==> src/rtl/parking_flow_decoder.sv <==
// Decodes the outer/inner beam sequence at the parking gate into entry and exit
// events and tracks occupancy against a fixed capacity.
module parking_flow_decoder #(
    parameter int CAPACITY = 15,
    parameter int WIDTH    = 4
) (
    input  logic             clk,
    input  logic             rst_n,
    input  logic             sensor_a,
    input  logic             sensor_b,
    output logic             entry_pulse,
    output logic             exit_pulse,
    output logic             error_pulse,
    output logic [WIDTH-1:0] count,
    output logic             full,
    output logic             empty
);

    typedef enum logic [2:0] {
        IDLE,
        IN_A,
        IN_AB,
        IN_B,
        OUT_B,
        OUT_AB,
        OUT_A
    } state_t;

    localparam logic [WIDTH-1:0] CAP = WIDTH'(CAPACITY);

    state_t           state_reg;
    logic [WIDTH-1:0] count_reg;
    logic             entry_reg;
    logic             exit_reg;
    logic             error_reg;
    logic [1:0]       ab;

    assign ab = {sensor_a, sensor_b};

    always_ff @(posedge clk) begin
        if (!rst_n) begin
            state_reg <= IDLE;
            count_reg <= '0;
            entry_reg <= 1'b0;
            exit_reg  <= 1'b0;
            error_reg <= 1'b0;
        end else begin
            entry_reg <= 1'b0;
            exit_reg  <= 1'b0;
            error_reg <= 1'b0;
            case (state_reg)
                IDLE: begin
                    case (ab)
                        2'b10:   state_reg <= IN_A;
                        2'b01:   state_reg <= OUT_B;
                        2'b11:   error_reg <= 1'b1;
                        default: state_reg <= IDLE;
                    endcase
                end
                IN_A: begin
                    case (ab)
                        2'b11:   state_reg <= IN_AB;
                        2'b00:   state_reg <= IDLE;
                        2'b01: begin
                            state_reg <= IDLE;
                            error_reg <= 1'b1;
                        end
                        default: state_reg <= IN_A;
                    endcase
                end
                IN_AB: begin
                    case (ab)
                        2'b01:   state_reg <= IN_B;
                        2'b10:   state_reg <= IN_A;
                        2'b00: begin
                            state_reg <= IDLE;
                            error_reg <= 1'b1;
                        end
                        default: state_reg <= IN_AB;
                    endcase
                end
                IN_B: begin
                    case (ab)
                        2'b11:   state_reg <= IN_AB;
                        2'b00: begin
                            // Vehicle cleared the inner beam: entry completes here
                            state_reg <= IDLE;
                            if (count_reg < CAP) begin
                                count_reg <= count_reg + WIDTH'(1);
                                entry_reg <= 1'b1;
                            end else begin
                                error_reg <= 1'b1;
                            end
                        end
                        2'b10: begin
                            state_reg <= IDLE;
                            error_reg <= 1'b1;
                        end
                        default: state_reg <= IN_B;
                    endcase
                end
                OUT_B: begin
                    case (ab)
                        2'b11:   state_reg <= OUT_AB;
                        2'b00:   state_reg <= IDLE;
                        2'b10: begin
                            state_reg <= IDLE;
                            error_reg <= 1'b1;
                        end
                        default: state_reg <= OUT_B;
                    endcase
                end
                OUT_AB: begin
                    case (ab)
                        2'b10:   state_reg <= OUT_A;
                        2'b01:   state_reg <= OUT_B;
                        2'b00: begin
                            state_reg <= IDLE;
                            error_reg <= 1'b1;
                        end
                        default: state_reg <= OUT_AB;
                    endcase
                end
                OUT_A: begin
                    case (ab)
                        2'b11:   state_reg <= OUT_AB;
                        2'b00: begin
                            state_reg <= IDLE;
                            if (count_reg != '0) begin
                                count_reg <= count_reg - WIDTH'(1);
                                exit_reg  <= 1'b1;
                            end else begin
                                error_reg <= 1'b1;
                            end
                        end
                        2'b01: begin
                            state_reg <= IDLE;
                            error_reg <= 1'b1;
                        end
                        default: state_reg <= OUT_A;
                    endcase
                end
                default: state_reg <= IDLE;
            endcase
        end
    end

    assign entry_pulse = entry_reg;
    assign exit_pulse  = exit_reg;
    assign error_pulse = error_reg;
    assign count       = count_reg;
    assign full        = (count_reg == CAP);
    assign empty       = (count_reg == '0);

endmodule

==> config.mk <==
export PLATFORM = asap7
export DESIGN_NAME = parking_flow_decoder
export DESIGN_NICKNAME = d
export VERILOG_FILES = /design/src/rtl/parking_flow_decoder.sv
export SDC_FILE = /design/constraint.sdc
export NUM_CORES = 1
export LEC_CHECK = 0
export BUFFER_PORTS_ARGS = -buffer_cell BUFx2_ASAP7_75t_R
export CELL_PAD_IN_SITES_DETAIL_PLACEMENT = 0
export CELL_PAD_IN_SITES_GLOBAL_PLACEMENT = 2
export CORE_ASPECT_RATIO = 1.25
export CORE_MARGIN = 0.5
export CORE_UTILIZATION = 34
export CORNER = WC
export CTS_CLUSTER_DIAMETER = 40
export CTS_CLUSTER_SIZE = 20
export DETAILED_ROUTE_END_ITERATION = 6
export PLACE_DENSITY = 0.82
export SYNTH_ARGS = -nofsm -noshare
export SYNTH_HDL_FRONTEND = slang
export SYNTH_SLANG_ARGS = --single-unit
==> constraint.sdc <==
# times in ps, capacitances in fF
create_clock -name clk -period 480 [get_ports clk]
set_input_delay 48 -clock clk [delete_from_list [all_inputs] [get_ports clk]]
set_output_delay 48 -clock clk [all_outputs]
set_load 1 [all_outputs]
Yosys cells after proc, flatten, opt, wreduce, memory -nomap -nowiden
Index checks and enable logic that the tools add are counted.

Add/sub/neg operators: 2. Muxes and demuxes: 24. Eq/ne operators: 15. Reduce and logical (&&, ||, !) cells: 11. Order comparisons: 1.

Operators by type and width (count): case mux 3 bit (7 select lines) (1); case mux 3 bit (3 select lines) (2); two-way mux 4 bit (4); case mux 3 bit (2 select lines) (2); inequality test 2 bit, second input constant (5); == test 3 bit, second input constant (3); two-way mux 1 bit (8); case mux 2 bit (2 select lines) (2); case mux 4 bit (2 select lines) (1); == test 3 x 2 -> 1 bit, second input constant (2); case mux 1 bit (6 select lines) (1); case mux 2 bit (3 select lines) (1); AND reduction 3 bit (2); OR reduction 2 bit (3); AND reduction 5 bit (1); adder 4 x 1 -> 4 bit, second input constant (1); == test 2 bit, second input constant (2); == test 4 bit, second input constant (1); logical NOT 4 bit (1); < comparator 4 bit, second input constant (1); case mux 1 bit (2 select lines) (2); nonzero test 4 bit (1); subtractor 4 x 1 -> 4 bit, second input constant (1); == test 3 x 1 -> 1 bit, second input constant (1); other kinds (4) (4).

Register bits after elaboration: 10. Logic and storage cells: 58. Input port bits: 4.

Longest topological paths before layout
Gate-level depths: netlist of the first run.

Word-level depth: 4. Depth in mapped cells: 9.

Worst setup path after synthesis of the first run
Ideal clock, no wire load.

Path type: register to register. Start: reg state_reg[1]. End: reg count_reg[2], in the netlist count[2]. Path buffers: 2. Slack: 97.6 ps. Required time: 450.5 ps. Data arrival time: 352.8 ps. Cell stages (with the launch flop): 9. Library setup time: 29.5 ps. Clock period less this slack: 382.4 ps. Cell sequence: DFFHQNx1 BUFx3 INVx2 AND3x1 BUFx2 FAx1 XOR2x2 OR3x1 AND3x1.

Word-level cells in the longest chain between the ends: 3. Elaborated cells between the ends (all ways): 9. Those cells by class: 6 x eq/ne; 1 x mux; 2 x reduce/logical.

Ends and longest elaborated chain: start: declaration (line 31) `state_t state_reg;`; start signal: assignment (line 42) `state_reg <= IDLE;`; start signal: assignment (line 54) `2'b10: state_reg <= IN_A;`; start signal: assignment (line 55) `2'b01: state_reg <= OUT_B;`; == test 3 x 2 -> 1 bit or == test 3 bit (tied branches) (line 51) `case (state_reg)`; inequality test 2 bit (no source line) or nonzero test 2 bit (tied branches); AND reduction 5 bit (no source line); end signal: assignment (line 89) `count_reg <= count_reg + WIDTH'(1);`; end signal: assignment (line 130) `count_reg <= count_reg - WIDTH'(1);`; end: declaration (line 32) `logic [WIDTH-1:0] count_reg;`.

Parallel ways exist; a longest one is shown, timed or not. A chain may end at the register's enable or synchronous reset.

Final worst setup path of the first run
Start: reg count_reg[3], in the netlist count[3]. End: reg count_reg[0], in the netlist count[0].

Word-level cells in the longest chain between the ends: 3. Elaborated cells between the ends (all ways): 5. Those cells by class: 1 x order compare; 2 x eq/ne; 2 x reduce/logical.

Ends and longest elaborated chain (line): < comparator 4 bit or nonzero test 4 bit (tied branches) (88, 129); inequality test 2 bit (no source line); AND reduction 5 bit (no source line) *.

Mark *: on every way between the ends. The rest lies on a longest branch, timed or not.

==> results of run 1 <==
==> worst max-delay path, delay by kind of cell (launching register included) <==
family | cells | cell delay, ps
DFF | 1 | 104
xor gates and xnor gates | 1 | 47
and+or+nand+nor | 3 | 151
AOI/OAI and AO/OA | 1 | 72
==> stage by stage <==
stage / cells / util / worst slack (ps) / hold WS [ps]
2_1_floorplan: 86 / - / 97.6 / 70.1
3_3_place_gp: 135 / 0.399 / 93.1 / 98.7
3_5_place_dp: 135 / 0.399 / 87.3 / 98.5
4_1_cts: 138 / 0.407 / 90.0 / 32.6
5_1_grt: 138 / 0.407 / 78.7 / 30.8
6_report: 138 / 0.407 / 90.6 / 33.2
==> synthesized netlist by cell type <==
library cell | number | area [um2]
NAND2x1 | 2 | 0.175
XOR2x2 | 1 | 0.160
AND2x2 | 4 | 0.350
DFFHQNx1 | 10 | 2.92
AO32x1 | 2 | 0.233
BUFx2 | 5 | 0.365
AND5x1 | 1 | 0.117
NOR3x1 | 1 | 0.160
AO22x1 | 1 | 0.131
OR4x1 | 2 | 0.204
XNOR2x2 | 1 | 0.160
OAI21x1 | 2 | 0.233
BUFx6f | 4 | 0.583
BUFx3 | 1 | 0.0875
OA21x2 | 2 | 0.204
INVx2 | 2 | 0.117
AND3x1 | 6 | 0.525
NAND3x1 | 1 | 0.160
INVx1 | 13 | 0.569
OR3x1 | 5 | 0.437
AND4x1 | 4 | 0.408
AO21x1 | 5 | 0.437
NOR2x1 | 4 | 0.350
OR5x1 | 1 | 0.117
OA211x2 | 4 | 0.467
FAx1 | 1 | 0.204
XNOR2x1 | 1 | 0.175
==> placed cells by master, fill, tap and decap left out, types with 4 or more instances in the layout <==
cell type  count
OA211x2        4
AO21x1         5
AND3x1         6
NOR2x1         4
INVx1         13
BUFx2         18
AND2x2         4
DFFHQNx1      10
OR3x1          5
AND4x1         4
==> power by group through the flow <==
stage	Clock, mW	Combinational (mW)	Sequential, mW
6_report	0.0110	0.00577	0.0203
5_1_grt	0.0120	0.00608	0.0203
4_1_cts	0.0113	0.00576	0.0203
3_5_place_dp	0	0.00577	0.0210
3_3_place_gp	0	0.00578	0.0210
2_1_floorplan	0	0.00496	0.0210
==> metal layers <==
layer / vias to the layer above / part of all wire / wire, um
M7: - / 0 / 0
M6: 0 / 0 / 0
M5: 0 / 0.024 / 4
M4: 9 / 0.049 / 8
M3: 20 / 0.50 / 82
M2: 372 / 0.42 / 69
M1: 301 / - / -
==> cell type report <==
type	instances	area share
inverters	15	0.0590
clock buffers	3	0.0188
multi-input cells	51	0.466
repair buffers	15	0.0942
flip-flops and latches	10	0.251
well taps	44	0.111
==> final timing paths <==
check,slack (ps),cells past startpoint,end,startpoint
setup / recovery,91,5,count[0],count[3]
hold / removal,33,2,count[3],rst_n
setup reg to reg,91,5,count[0],count[3]
hold reg to reg,112,2,count[3],count[3]
==> logic make-up (layout without fill, tap and decap cells) <==
kind of cell	after synthesis	in the layout
and+or+nand+nor	31	31
buffers and inverters	25	33
AOI/OAI and AO/OA	16	16
DFF	10	10
xor gates and xnor gates	3	3
adders and majority gates	1	1
==> impl_results.md, run 1 <==
* Worst-Skew Late Latency at 57 ps
* Routed length per instance at 1.19 um
* Worst VDD drop at between 1 and 1.5 mV
* Startpoint types: register
* RSZ-0062 raised after global routing: no
* Die area at between 40 and 50 um2
* Clock Path Buffers at 2
* GR Layer Usage M2 at 0.120
* Min Tclk post-route at 389 ps
* Cell area after synthesis at approximately 10 um2
* Status: finished, final reports clean
* Leak Pwr at between 100 and 150 nW
* Core Region at about 29 um2
* Final Wtd Congestion at about 0.47
* Tot Pwr at approximately 37 uW
* Drt pass-1 iters at 2
* Fraction of layout cells with a size suffix above 1 at 0.340
* Vias in the first global route at 663
* Post-Synthesis Cells at 86
* Clock Tree Root: BUFx2
* Seq pwr share at 0.548
* Least-Margin Pin Slew at about 110 ps
* Xor/xnor share of the synthesized area at 0.0493
* Port Buffers at 12
* Gr ovfl total at 0
* Initial Utilization at 0.352
* Cell Int Power at approximately 28 uW
* Vias per cell at a little over 5
* Max Clock Freq at around 2600 MHz
* Die H at ~7.1 um
* Setup TNS at 0 ps
* Sequential Area at between 2 and 3 um2
* HPWL Detailed at approximately 130 um
* CTS Buf Count at 3
* Clock sinks at 10
* M3 Use GR at 0.101
* Largest net degree at the start of global routing at 13
* CTS clk-pin slew, worst paths at 28 ps
* TritonCTS clock tree: done
* Critical Path, Cell by Cell: OR4x1 > NAND3x1 > AO21x1 > XNOR2x1 > AND2x2
* Via count at 702
* Largest family of logic cells by synthesized area: simple AND/OR/NAND/NOR gates
* Max FFs per register at 4
* Power Density at around 3200 mW/mm2
* Post-route ant nets at 0
* Cts repair resizes at 0
* Switching Share at 0.248
* Compound-Gate Fraction of Synth Area at 0.170
* Max-slew violation count at 0
* Worst Path Max Fanout at 7
* Area delta synth->final at 15.5%
* Htree depth at 1
* Yosys reg bits at 10
* Worst rel slew slack at 0.665
* I/O pins at 13
* Synth unique cells at 27
* M4 Use GR at 0.0205
* Nets at between 100 and 150
* Max cap viols at 0
* Skew final at 3.55 ps
* Row Count at 22
* Final Hold Fails at 0
* Seq/Total Area, Yosys at 0.290
* Final Cycle Share at 0.811
* CP max stage delay at 104 ps
* Multi-input logic area at roughly 5.4 um2
* Yosys Warn Count at 1
* Psw at 9.21 uW
* Cell Area, Placed at about 11 um2
* Total Routing Usage GR at 0.0540
* Die X at ~6 um
* DRC at 0
* Clock power frac at 0.297
* Final setup viols at 0
* Post-CTS setup buffers at 0
* Logic gate share of total power at 0.156
* Worst EP arrival at approximately 430 ps
* Adder-Cell Fraction of Synth Area at 0.0203
* Avg Cell Area, Syn at 0.117 um2
* Crit end category: register
* Total routed wirelength at around 160 um
* Syn nets at between 90 and 100
* First-pass GRT wire length at ~280 um
* FILL cells at roughly 170
* Critical setup path kind: register to register
* GR peak layer: M2
* Ant. Diodes at 0
* DRT iter0 DRCs at 15
* Critical path data required time at about 520 ps
* Slowest CP cell: DFFHQNx1
* Tightest Hold Check Type: input port to register
* Simple-gate portion of the synthesized area at 0.299
* Hold_buf cts at 0
* Layout Cell Area excl Fill at between 10 and 15 um2
(Power assumes the default switching activity.)
==> run 2: changes to the inputs <==
--- a/config.mk
+++ b/config.mk
@@ -5,17 +5,18 @@
 export SDC_FILE = /design/constraint.sdc
 export NUM_CORES = 1
 export LEC_CHECK = 0
+export ABC_AREA = 1
 export BUFFER_PORTS_ARGS = -buffer_cell BUFx2_ASAP7_75t_R
 export CELL_PAD_IN_SITES_DETAIL_PLACEMENT = 0
 export CELL_PAD_IN_SITES_GLOBAL_PLACEMENT = 2
 export CORE_ASPECT_RATIO = 1.25
 export CORE_MARGIN = 0.5
-export CORE_UTILIZATION = 34
+export CORE_UTILIZATION = 36
 export CORNER = WC
 export CTS_CLUSTER_DIAMETER = 40
 export CTS_CLUSTER_SIZE = 20
 export DETAILED_ROUTE_END_ITERATION = 6
-export PLACE_DENSITY = 0.82
+export PLACE_DENSITY = 0.84
 export SYNTH_ARGS = -nofsm -noshare
 export SYNTH_HDL_FRONTEND = slang
 export SYNTH_SLANG_ARGS = --single-unit
==> constraint.sdc (replaced) <==
# times in ps, capacitances in fF
create_clock -name clk -period 396 [get_ports clk]
set_input_delay 39.6 -clock clk [delete_from_list [all_inputs] [get_ports clk]]
set_output_delay 39.6 -clock clk [all_outputs]
set_load 1 [all_outputs]
==> run 2 against run 1 <==
Effect of this change: die area rose by 7.6%; utilization rose by 3.9 points; wire length rose by 13%; design area rose by 20%; clock power rose by 65%; highest routed layer unchanged; hold slack got worse by 15 ps; critical path depth rose by 1; non-clock buffer count rose by 3; total power rose by 37%.
==> impl_results.md, run 2 <==
* Status: finished, final reports clean (unchanged)
* Die X at 6.08 um (was 5.86 um)
* Worst-Skew Late Latency at 59 ps (was 57 ps)
* Clock sinks at 10 (unchanged)
* Slowest CP cell: DFFHQNx1 (unchanged)
* CTS Buf Count at 3 (unchanged)
* Drt pass-1 iters at 2 (unchanged)
* Wl on M2 at 72 um (was 69 um)
* Max FFs per register at 4 (unchanged)
* TritonCTS clock tree: done (unchanged)
* Largest net degree at the start of global routing at 9 (was 13)
* CTS clk-pin slew, worst paths at 32 ps (was 28 ps)
* Routed length per instance at 1.17 um (was 1.19 um)
* Power Density at 3670 mW/mm2 (was 3200 mW/mm2)
* CP max stage delay at 121 ps (was 104 ps)
* Worst VDD drop at 1.99 mV (was 1.40 mV)
* Critical Path, Cell by Cell: NOR3x2 > NAND2x1 > AOI21x1 > NAND2x1 > OAI21x1 > NOR2x2 (was OR4x1 > NAND3x1 > AO21x1 > XNOR2x1 > AND2x2)
* Final Hold Fails at 0 (unchanged)
* Critical setup path kind: register to register (unchanged)
* Max-slew violation count at 0 (unchanged)
* Port Buffers at 12 (unchanged)
* Area delta synth->final at 19.7% (was 15.5%)
* Final setup viols at 0 (unchanged)
* Final Cycle Share at 0.930 (was 0.811)
* Yosys reg bits at 10 (unchanged)
* Max cap viols at 0 (unchanged)
* M4 Wirelength at 7 um (was 8 um)
* Final Wtd Congestion at 0.469 (was 0.472)
* Xor/xnor share of the synthesized area at 0.0415 (was 0.0493)
* Worst rel slew slack at 0.642 (was 0.665)
* Cell mode on critical path: NAND2x1
* M3 routed WL at 97 um (was 82 um)
* Gr ovfl total at 0 (unchanged)
* Cell Int Power at 36.8 uW (was 27.7 uW)
* Total routed wirelength at 185 um (was 164 um)
* Nets at 118 (was 101)
* HPWL Detailed at 153 um (was 127 um)
* Max Clock Freq at 2720 MHz (was 2570 MHz)
* Share of flip-flops with an asynchronous set or reset at 0 (unchanged)
* Worst Path Max Fanout at 7 (unchanged)
* Seq pwr share at 0.489 (was 0.548)
* Leak Pwr at 184 nW (was 145 nW)
* WP depth at 6 (was 5)
* First-pass GRT wire length at 318 um (was 281 um)
* Hold endpoint: count[3] (unchanged)
* Cell area after synthesis at 11.6 um2 (was 10.0 um2)
* Clock power frac at 0.358 (was 0.297)
* Die H at 7.34 um (was 7.08 um)
* RSZ-0062 raised after global routing: no (unchanged)
* Simple-gate portion of the synthesized area at 0.328 (was 0.299)
* Psw at 13.9 uW (was 9.21 uW)
* Crit end category: register (unchanged)
* RR Startpoint: state_reg[2] (was count[3])
* Compound-Gate Fraction of Synth Area at 0.224 (was 0.170)
* Setup TNS at 0 ps (unchanged)
* Placed Cells at 154 (was 135)
* R2R cell count at 6 (was 5)
* Post-Synthesis Cells at 94 (was 86)
* Main area contributors after synthesis: DFFHQNx1 25%, OA21x2 6.2%, AOI21x1 6.0% (was DFFHQNx1 29%, BUFx6f 5.8%, INVx1 5.7%)
* Worst Hold Launch: rst_n (unchanged)
* Tightest Hold Check Type: input port to register (unchanged)
* Core Region at 31.2 um2 (was 28.5 um2)
* Adder-Cell Fraction of Synth Area at 0.0176 (was 0.0203)
* Non-filler cells, final at 158 (was 138)
* Commonest cells post-synth: 15 x INVx1, 10 x DFFHQNx1, 8 x NOR2x1 (was 13 x INVx1, 10 x DFFHQNx1, 6 x AND3x1)
* Clock Path Buffers at 2 (unchanged)
* Vias in the first global route at 760 (was 663)
* Logic gate share of total power at 0.154 (was 0.156)
* Via count at 774 (was 702)
* DRT iter0 DRCs at 19 (was 15)
* Commonest non-fill, non-tap cell in the layout: BUFx2 (unchanged)
* Fraction of layout cells with a size suffix above 1 at 0.429 (was 0.340)
* Worst reg2reg setup slack at 28 ps (was 91 ps)
* Least-Margin Pin Slew at 115 ps (was 107 ps)
* Critical path data required time at 436 ps (was 522 ps)
* Skew final at 3.88 ps (was 3.55 ps)
* Initial Utilization at 0.372 (was 0.352)
* Avg Cell Area, Syn at 0.123 um2 (was 0.117 um2)
* Syn nets at 99 (was 91)
* Main flop type after synthesis: DFFHQNx1 (unchanged)
* I/O pins at 13 (unchanged)
* Yosys Warn Count at 1 (unchanged)
* Switching Share at 0.273 (was 0.248)
* Final worst slack at 27.9 ps (was 90.6 ps)
* Die area at 44.6 um2 (was 41.5 um2)
* Row Count at 23 (was 22)
* Worst EP arrival at 408 ps (was 432 ps)
* Largest family of logic cells by synthesized area: simple AND/OR/NAND/NOR gates (unchanged)
* Reg2reg end: count[3] (was count[0])
* Clock Tree Root: BUFx2 (unchanged)
* Min-Delay Path Depth at 3 (was 2)
* Most common cell in the synthesized netlist: INVx1 (unchanged)
* Post-CTS setup buffers at 0 (unchanged)
* DRC at 0 (unchanged)
* Synth unique cells at 27 (unchanged)
* Min Tclk post-route at 368 ps (was 389 ps)
* Vias per cell at 4.90 (was 5.09)
* Post-route ant nets at 0 (unchanged)
* Cts repair resizes at 0 (unchanged)
* Hold_buf cts at 0 (unchanged)
* Synth area leader: DFFHQNx1 (unchanged)
* Htree depth at 1 (unchanged)
* Total Routing Usage GR at 0.0596 (was 0.0540)
* Top cell type's share of synthesized area at 0.252 (was 0.290)
* Commonest non-fill, non-tap cells in the layout: 21 x BUFx2, 15 x INVx1, 10 x DFFHQNx1 (was 18 x BUFx2, 13 x INVx1, 10 x DFFHQNx1)
* Ant. Diodes at 0 (unchanged)
* Seq/Total Area, Yosys at 0.252 (was 0.290)
* Setup WS pre-CTS at 29.0 ps (was 87.3 ps)
* CP bufs+invs at 0 (unchanged)
* Startpoint types: register (unchanged)
* Top delay family on crit path: simple AND/OR/NAND/NOR gates (unchanged)
run 2: changes by cell type in the layout (fill, tap and decap cells not counted), sizes merged, moves of 3 or more:
cell   change
AO21       -3
AOI21      +6
BUF        +4
INV        +3
NAND2      +6
NOR2       +6
OA21       +5
OA211      -4
OAI21      +3
OR3        -3
run 2: through the flow:
stage	power [mW]	utilization	hold WS, ps	area, um2
2_1_floorplan	0.0328	-	42.3	11.6
3_3_place_gp	0.0336	0.434	87.4	13.5
3_5_place_dp	0.0336	0.434	87.3	13.5
4_1_cts	0.0512	0.445	18.3	13.9
5_1_grt	0.0523	0.445	17.9	13.9
6_report	0.0509	0.445	18.4	13.9
run 2: final cells by class:
cell class	instances	area, um2
inverter	18	0.889
clock buffer	4	0.335
multi-input combinational	62	7.09
fill	178	17.3
timing repair buffer	18	1.31
tap	46	1.34
sequential	10	2.92
run 2: power groups by stage:
stage | Combinational [mW] | Clock, mW | Sequential [mW]
6_report | 0.00784 | 0.0182 | 0.0249
5_1_grt | 0.00825 | 0.0192 | 0.0249
4_1_cts | 0.00789 | 0.0185 | 0.0249
3_5_place_dp | 0.00787 | 0 | 0.0258
3_3_place_gp | 0.00788 | 0 | 0.0258
2_1_floorplan | 0.00698 | 0 | 0.0258
run 2: cells by family after synthesis:
group                    after synthesis
XOR/XNOR                               3
flip-flops                            10
AND/OR/NAND/NOR                       35
AO/OA/AOI/OAI                         23
buffers and inverters                 22
adder cells (fa/ha/maj)                1
run 2: tightest hold or removal path, cell delays in order:
cell	delay (ps)
BUFx2	33
OAI21x1	16
NOR2x2	12
run 2: worst max path at each step:
| stage | startpoint | endpoint |
|---|---|---|
| 2_1_floorplan | state_reg[0] | count[1] |
| 3_3_place_gp | state_reg[2] | count[3] |
| 3_5_place_dp | state_reg[2] | count[3] |
| 4_1_cts | state_reg[2] | count[3] |
| 5_1_grt | state_reg[2] | count[3] |
| 6_report | state_reg[2] | count[3] |
run 2: layer usage:
layer,GRT usage,up-vias,share of wire
M7,0,-,0
M6,0,0,0
M5,0.0359,0,0.038
M4,0.0109,9,0.038
M3,0.123,26,0.52
M2,0.121,409,0.39
M1,-,330,-
==> run 3: changes to the inputs <==
--- a/config.mk
+++ b/config.mk
@@ -6,7 +6,7 @@
 export NUM_CORES = 1
 export LEC_CHECK = 0
 export ABC_AREA = 1
-export BUFFER_PORTS_ARGS = -buffer_cell BUFx2_ASAP7_75t_R
+export BUFFER_PORTS_ARGS = -buffer_cell BUFx3_ASAP7_75t_R
 export CELL_PAD_IN_SITES_DETAIL_PLACEMENT = 0
 export CELL_PAD_IN_SITES_GLOBAL_PLACEMENT = 2
 export CORE_ASPECT_RATIO = 1.25
==> run 3 against run 2 <==
Effect of this change: critical path depth rose by 1; flip-flop and latch count is the same; final cell count decreased by 0.63%; combinational power is 3% higher; largest power group unchanged; register-to-register slack about the same; sequential share of layout area fell by 0.15 points; global-route usage fell by 0.057 points; non-clock buffer count down 1; largest cell class unchanged; clock power about the same.
==> impl_results.md, run 3 (same netlist as run 2, synthesis figures left out) <==
* Status: finished, final reports clean (unchanged)
* Final Wtd Congestion at 0.470 (was 0.469)
* Via count at 761 (was 774)
* Die H at 7.34 um (unchanged)
* Placed Cells at 153 (was 154)
* Post-route ant nets at 0 (unchanged)
* Min Tclk post-route at 367 ps (was 368 ps)
* Critical Path, Cell by Cell: INVx3 > NOR3x2 > NAND2x1 > AOI21x1 > NAND2x1 > AND2x4 > NOR2x2 (was NOR3x2 > NAND2x1 > AOI21x1 > NAND2x1 > OAI21x1 > NOR2x2)
* Logic gate share of total power at 0.157 (was 0.154)
* Setup TNS at 0 ps (unchanged)
* Top delay family on crit path: simple AND/OR/NAND/NOR gates (unchanged)
* HPWL Detailed at 148 um (was 153 um)
* Critical setup path kind: register to register (unchanged)
* Leak Pwr at 194 nW (was 184 nW)
* Crit end category: register (unchanged)
* Seq pwr share at 0.485 (was 0.489)
* Hold_buf cts at 0 (unchanged)
* FILL cells at 173 (was 178)
* Non-filler cells, final at 157 (was 158)
* Final Hold Fails at 0 (unchanged)
* Clock Path Buffers at 2 (unchanged)
* Post-CTS setup buffers at 0 (unchanged)
* Power Density at 3660 mW/mm2 (was 3670 mW/mm2)
* Max FFs per register at 4 (unchanged)
* Clock sinks at 10 (unchanged)
* Area delta synth->final at 20.6% (was 19.7%)
* Clock power frac at 0.358 (about the same)
* Port Buffers at 12 (unchanged)
* Max cap viols at 0 (unchanged)
* Clock Tree Root: BUFx2 (unchanged)
* Max Clock Freq at 2720 MHz (about the same)
* CP bufs+invs at 1 (was 0)
* Total routed wirelength at 174 um (was 185 um)
* M4 Wirelength at 8 um (was 7 um)
* Psw at 14.0 uW (was 13.9 uW)
* Switching Share at 0.273 (about the same)
* CTS Buf Count at 3 (unchanged)
* Worst-Skew Late Latency at 59 ps (about the same)
* Wl on M2 at 70 um (was 72 um)
* Commonest non-fill, non-tap cells in the layout: 15 x INVx1, 12 x BUFx3, 10 x DFFHQNx1 (was 21 x BUFx2, 15 x INVx1, 10 x DFFHQNx1)
* Cell Int Power at 37.0 uW (was 36.8 uW)
* Final core utilization at 0.448 (was 0.445)
* First-pass GRT wire length at 319 um (was 318 um)
* Startpoint types: register (unchanged)
* Core Region at 31.2 um2 (unchanged)
* Die area at 44.6 um2 (unchanged)
* Final Cycle Share at 0.927 (was 0.930)
* Slowest CP cell: DFFHQNx1 (unchanged)
* Setup WS pre-CTS at 28.9 ps (was 29.0 ps)
* I/O pins at 13 (unchanged)
* DRC at 0 (unchanged)
* Max-slew violation count at 0 (unchanged)
* CP max stage delay at 121 ps (about the same)
* CTS clk-pin slew, worst paths at 33 ps (was 32 ps)
* Critical path data required time at 436 ps (about the same)
* Ant. Diodes at 0 (unchanged)
* Final worst slack at 28.9 ps (was 27.9 ps)
* Routed length per instance at 1.11 um (was 1.17 um)
* Tightest Hold Check Type: input port to register (unchanged)
* Worst EP arrival at 407 ps (was 408 ps)
* Vias in the first global route at 770 (was 760)
* Cell mode on critical path: NAND2x1 (unchanged)
* Commonest non-fill, non-tap cell in the layout: INVx1 (was BUFx2)
* TritonCTS clock tree: done (unchanged)
* Least-Margin Pin Slew at 114 ps (was 115 ps)
* Row Count at 23 (unchanged)
* Htree depth at 1 (unchanged)
* Worst rel slew slack at 0.644 (was 0.642)
* Final setup viols at 0 (unchanged)
* DRT iter0 DRCs at 4 (was 19)
* Nets at 117 (was 118)
* M3 routed WL at 90 um (was 97 um)
* Gr ovfl total at 0 (unchanged)
* Tot Pwr at 51.2 uW (was 50.9 uW)
* Drt pass-1 iters at 2 (unchanged)
* Cts repair resizes at 0 (unchanged)
* Skew final at 3.67 ps (was 3.88 ps)
* Worst Path Max Fanout at 7 (unchanged)
* Die X at 6.08 um (unchanged)
* Initial Utilization at 0.372 (unchanged)
* Largest net degree at the start of global routing at 9 (unchanged)
* Fraction of layout cells with a size suffix above 1 at 0.423 (was 0.429)
* Worst VDD drop at 1.78 mV (was 1.99 mV)
* Vias per cell at 4.85 (was 4.90)
* RSZ-0062 raised after global routing: no (unchanged)
* Total Routing Usage GR at 0.0591 (was 0.0596)
## run 3: final timing paths
| kind | start | endpoint | slack, ps | cells past startpoint |
|---|---|---|---|---|
| setup / recovery | state_reg[2] | count[3] | 29 | 7 |
| hold / removal | rst_n | count[3] | 11 | 3 |
| setup reg to reg | state_reg[2] | count[3] | 29 | 7 |
| hold reg to reg | count[3] | count[3] | 117 | 2 |
## run 3: through the flow
step / hold slack (ps) / instance area [um2]
final: 10.8 / 14.0
after global routing: 10.1 / 14.0
after CTS: 11.3 / 14.0
after detailed placement: 80.3 / 13.6
after global placement: 80.5 / 13.6
after floorplan: 42.3 / 11.6
## run 3: power groups by stage
stage	clock network, mW	logic, mW	registers [mW]
CTS	0.0184	0.00811	0.0249
finish	0.0183	0.00804	0.0249
global route	0.0195	0.00851	0.0249
global placement	0	0.00812	0.0258
detailed placement	0	0.00809	0.0258
floorplan	0	0.00698	0.0258
## run 3: per-layer routing
layer	vias up	share of wire	GRT usage
M1	328	-	-
M2	392	0.40	0.130
M3	31	0.52	0.116
M4	8	0.046	0.0119
M5	2	0.029	0.0299
M6	0	0	0
M7	-	0	0
## run 3: cell type report
cell class	count	area, um2	area share
multi-input cells	62	7.09	0.507
flip-flops and latches	10	2.92	0.209
repair buffers	17	1.41	0.101
well taps	46	1.34	0.0959
inverters	18	0.889	0.0636
clock buffers	4	0.335	0.0240
## run 3: worst min-delay path, cell delays in order
cell and delay [ps]:
BUFx3 28, OAI21x1 14, NOR2x2 11
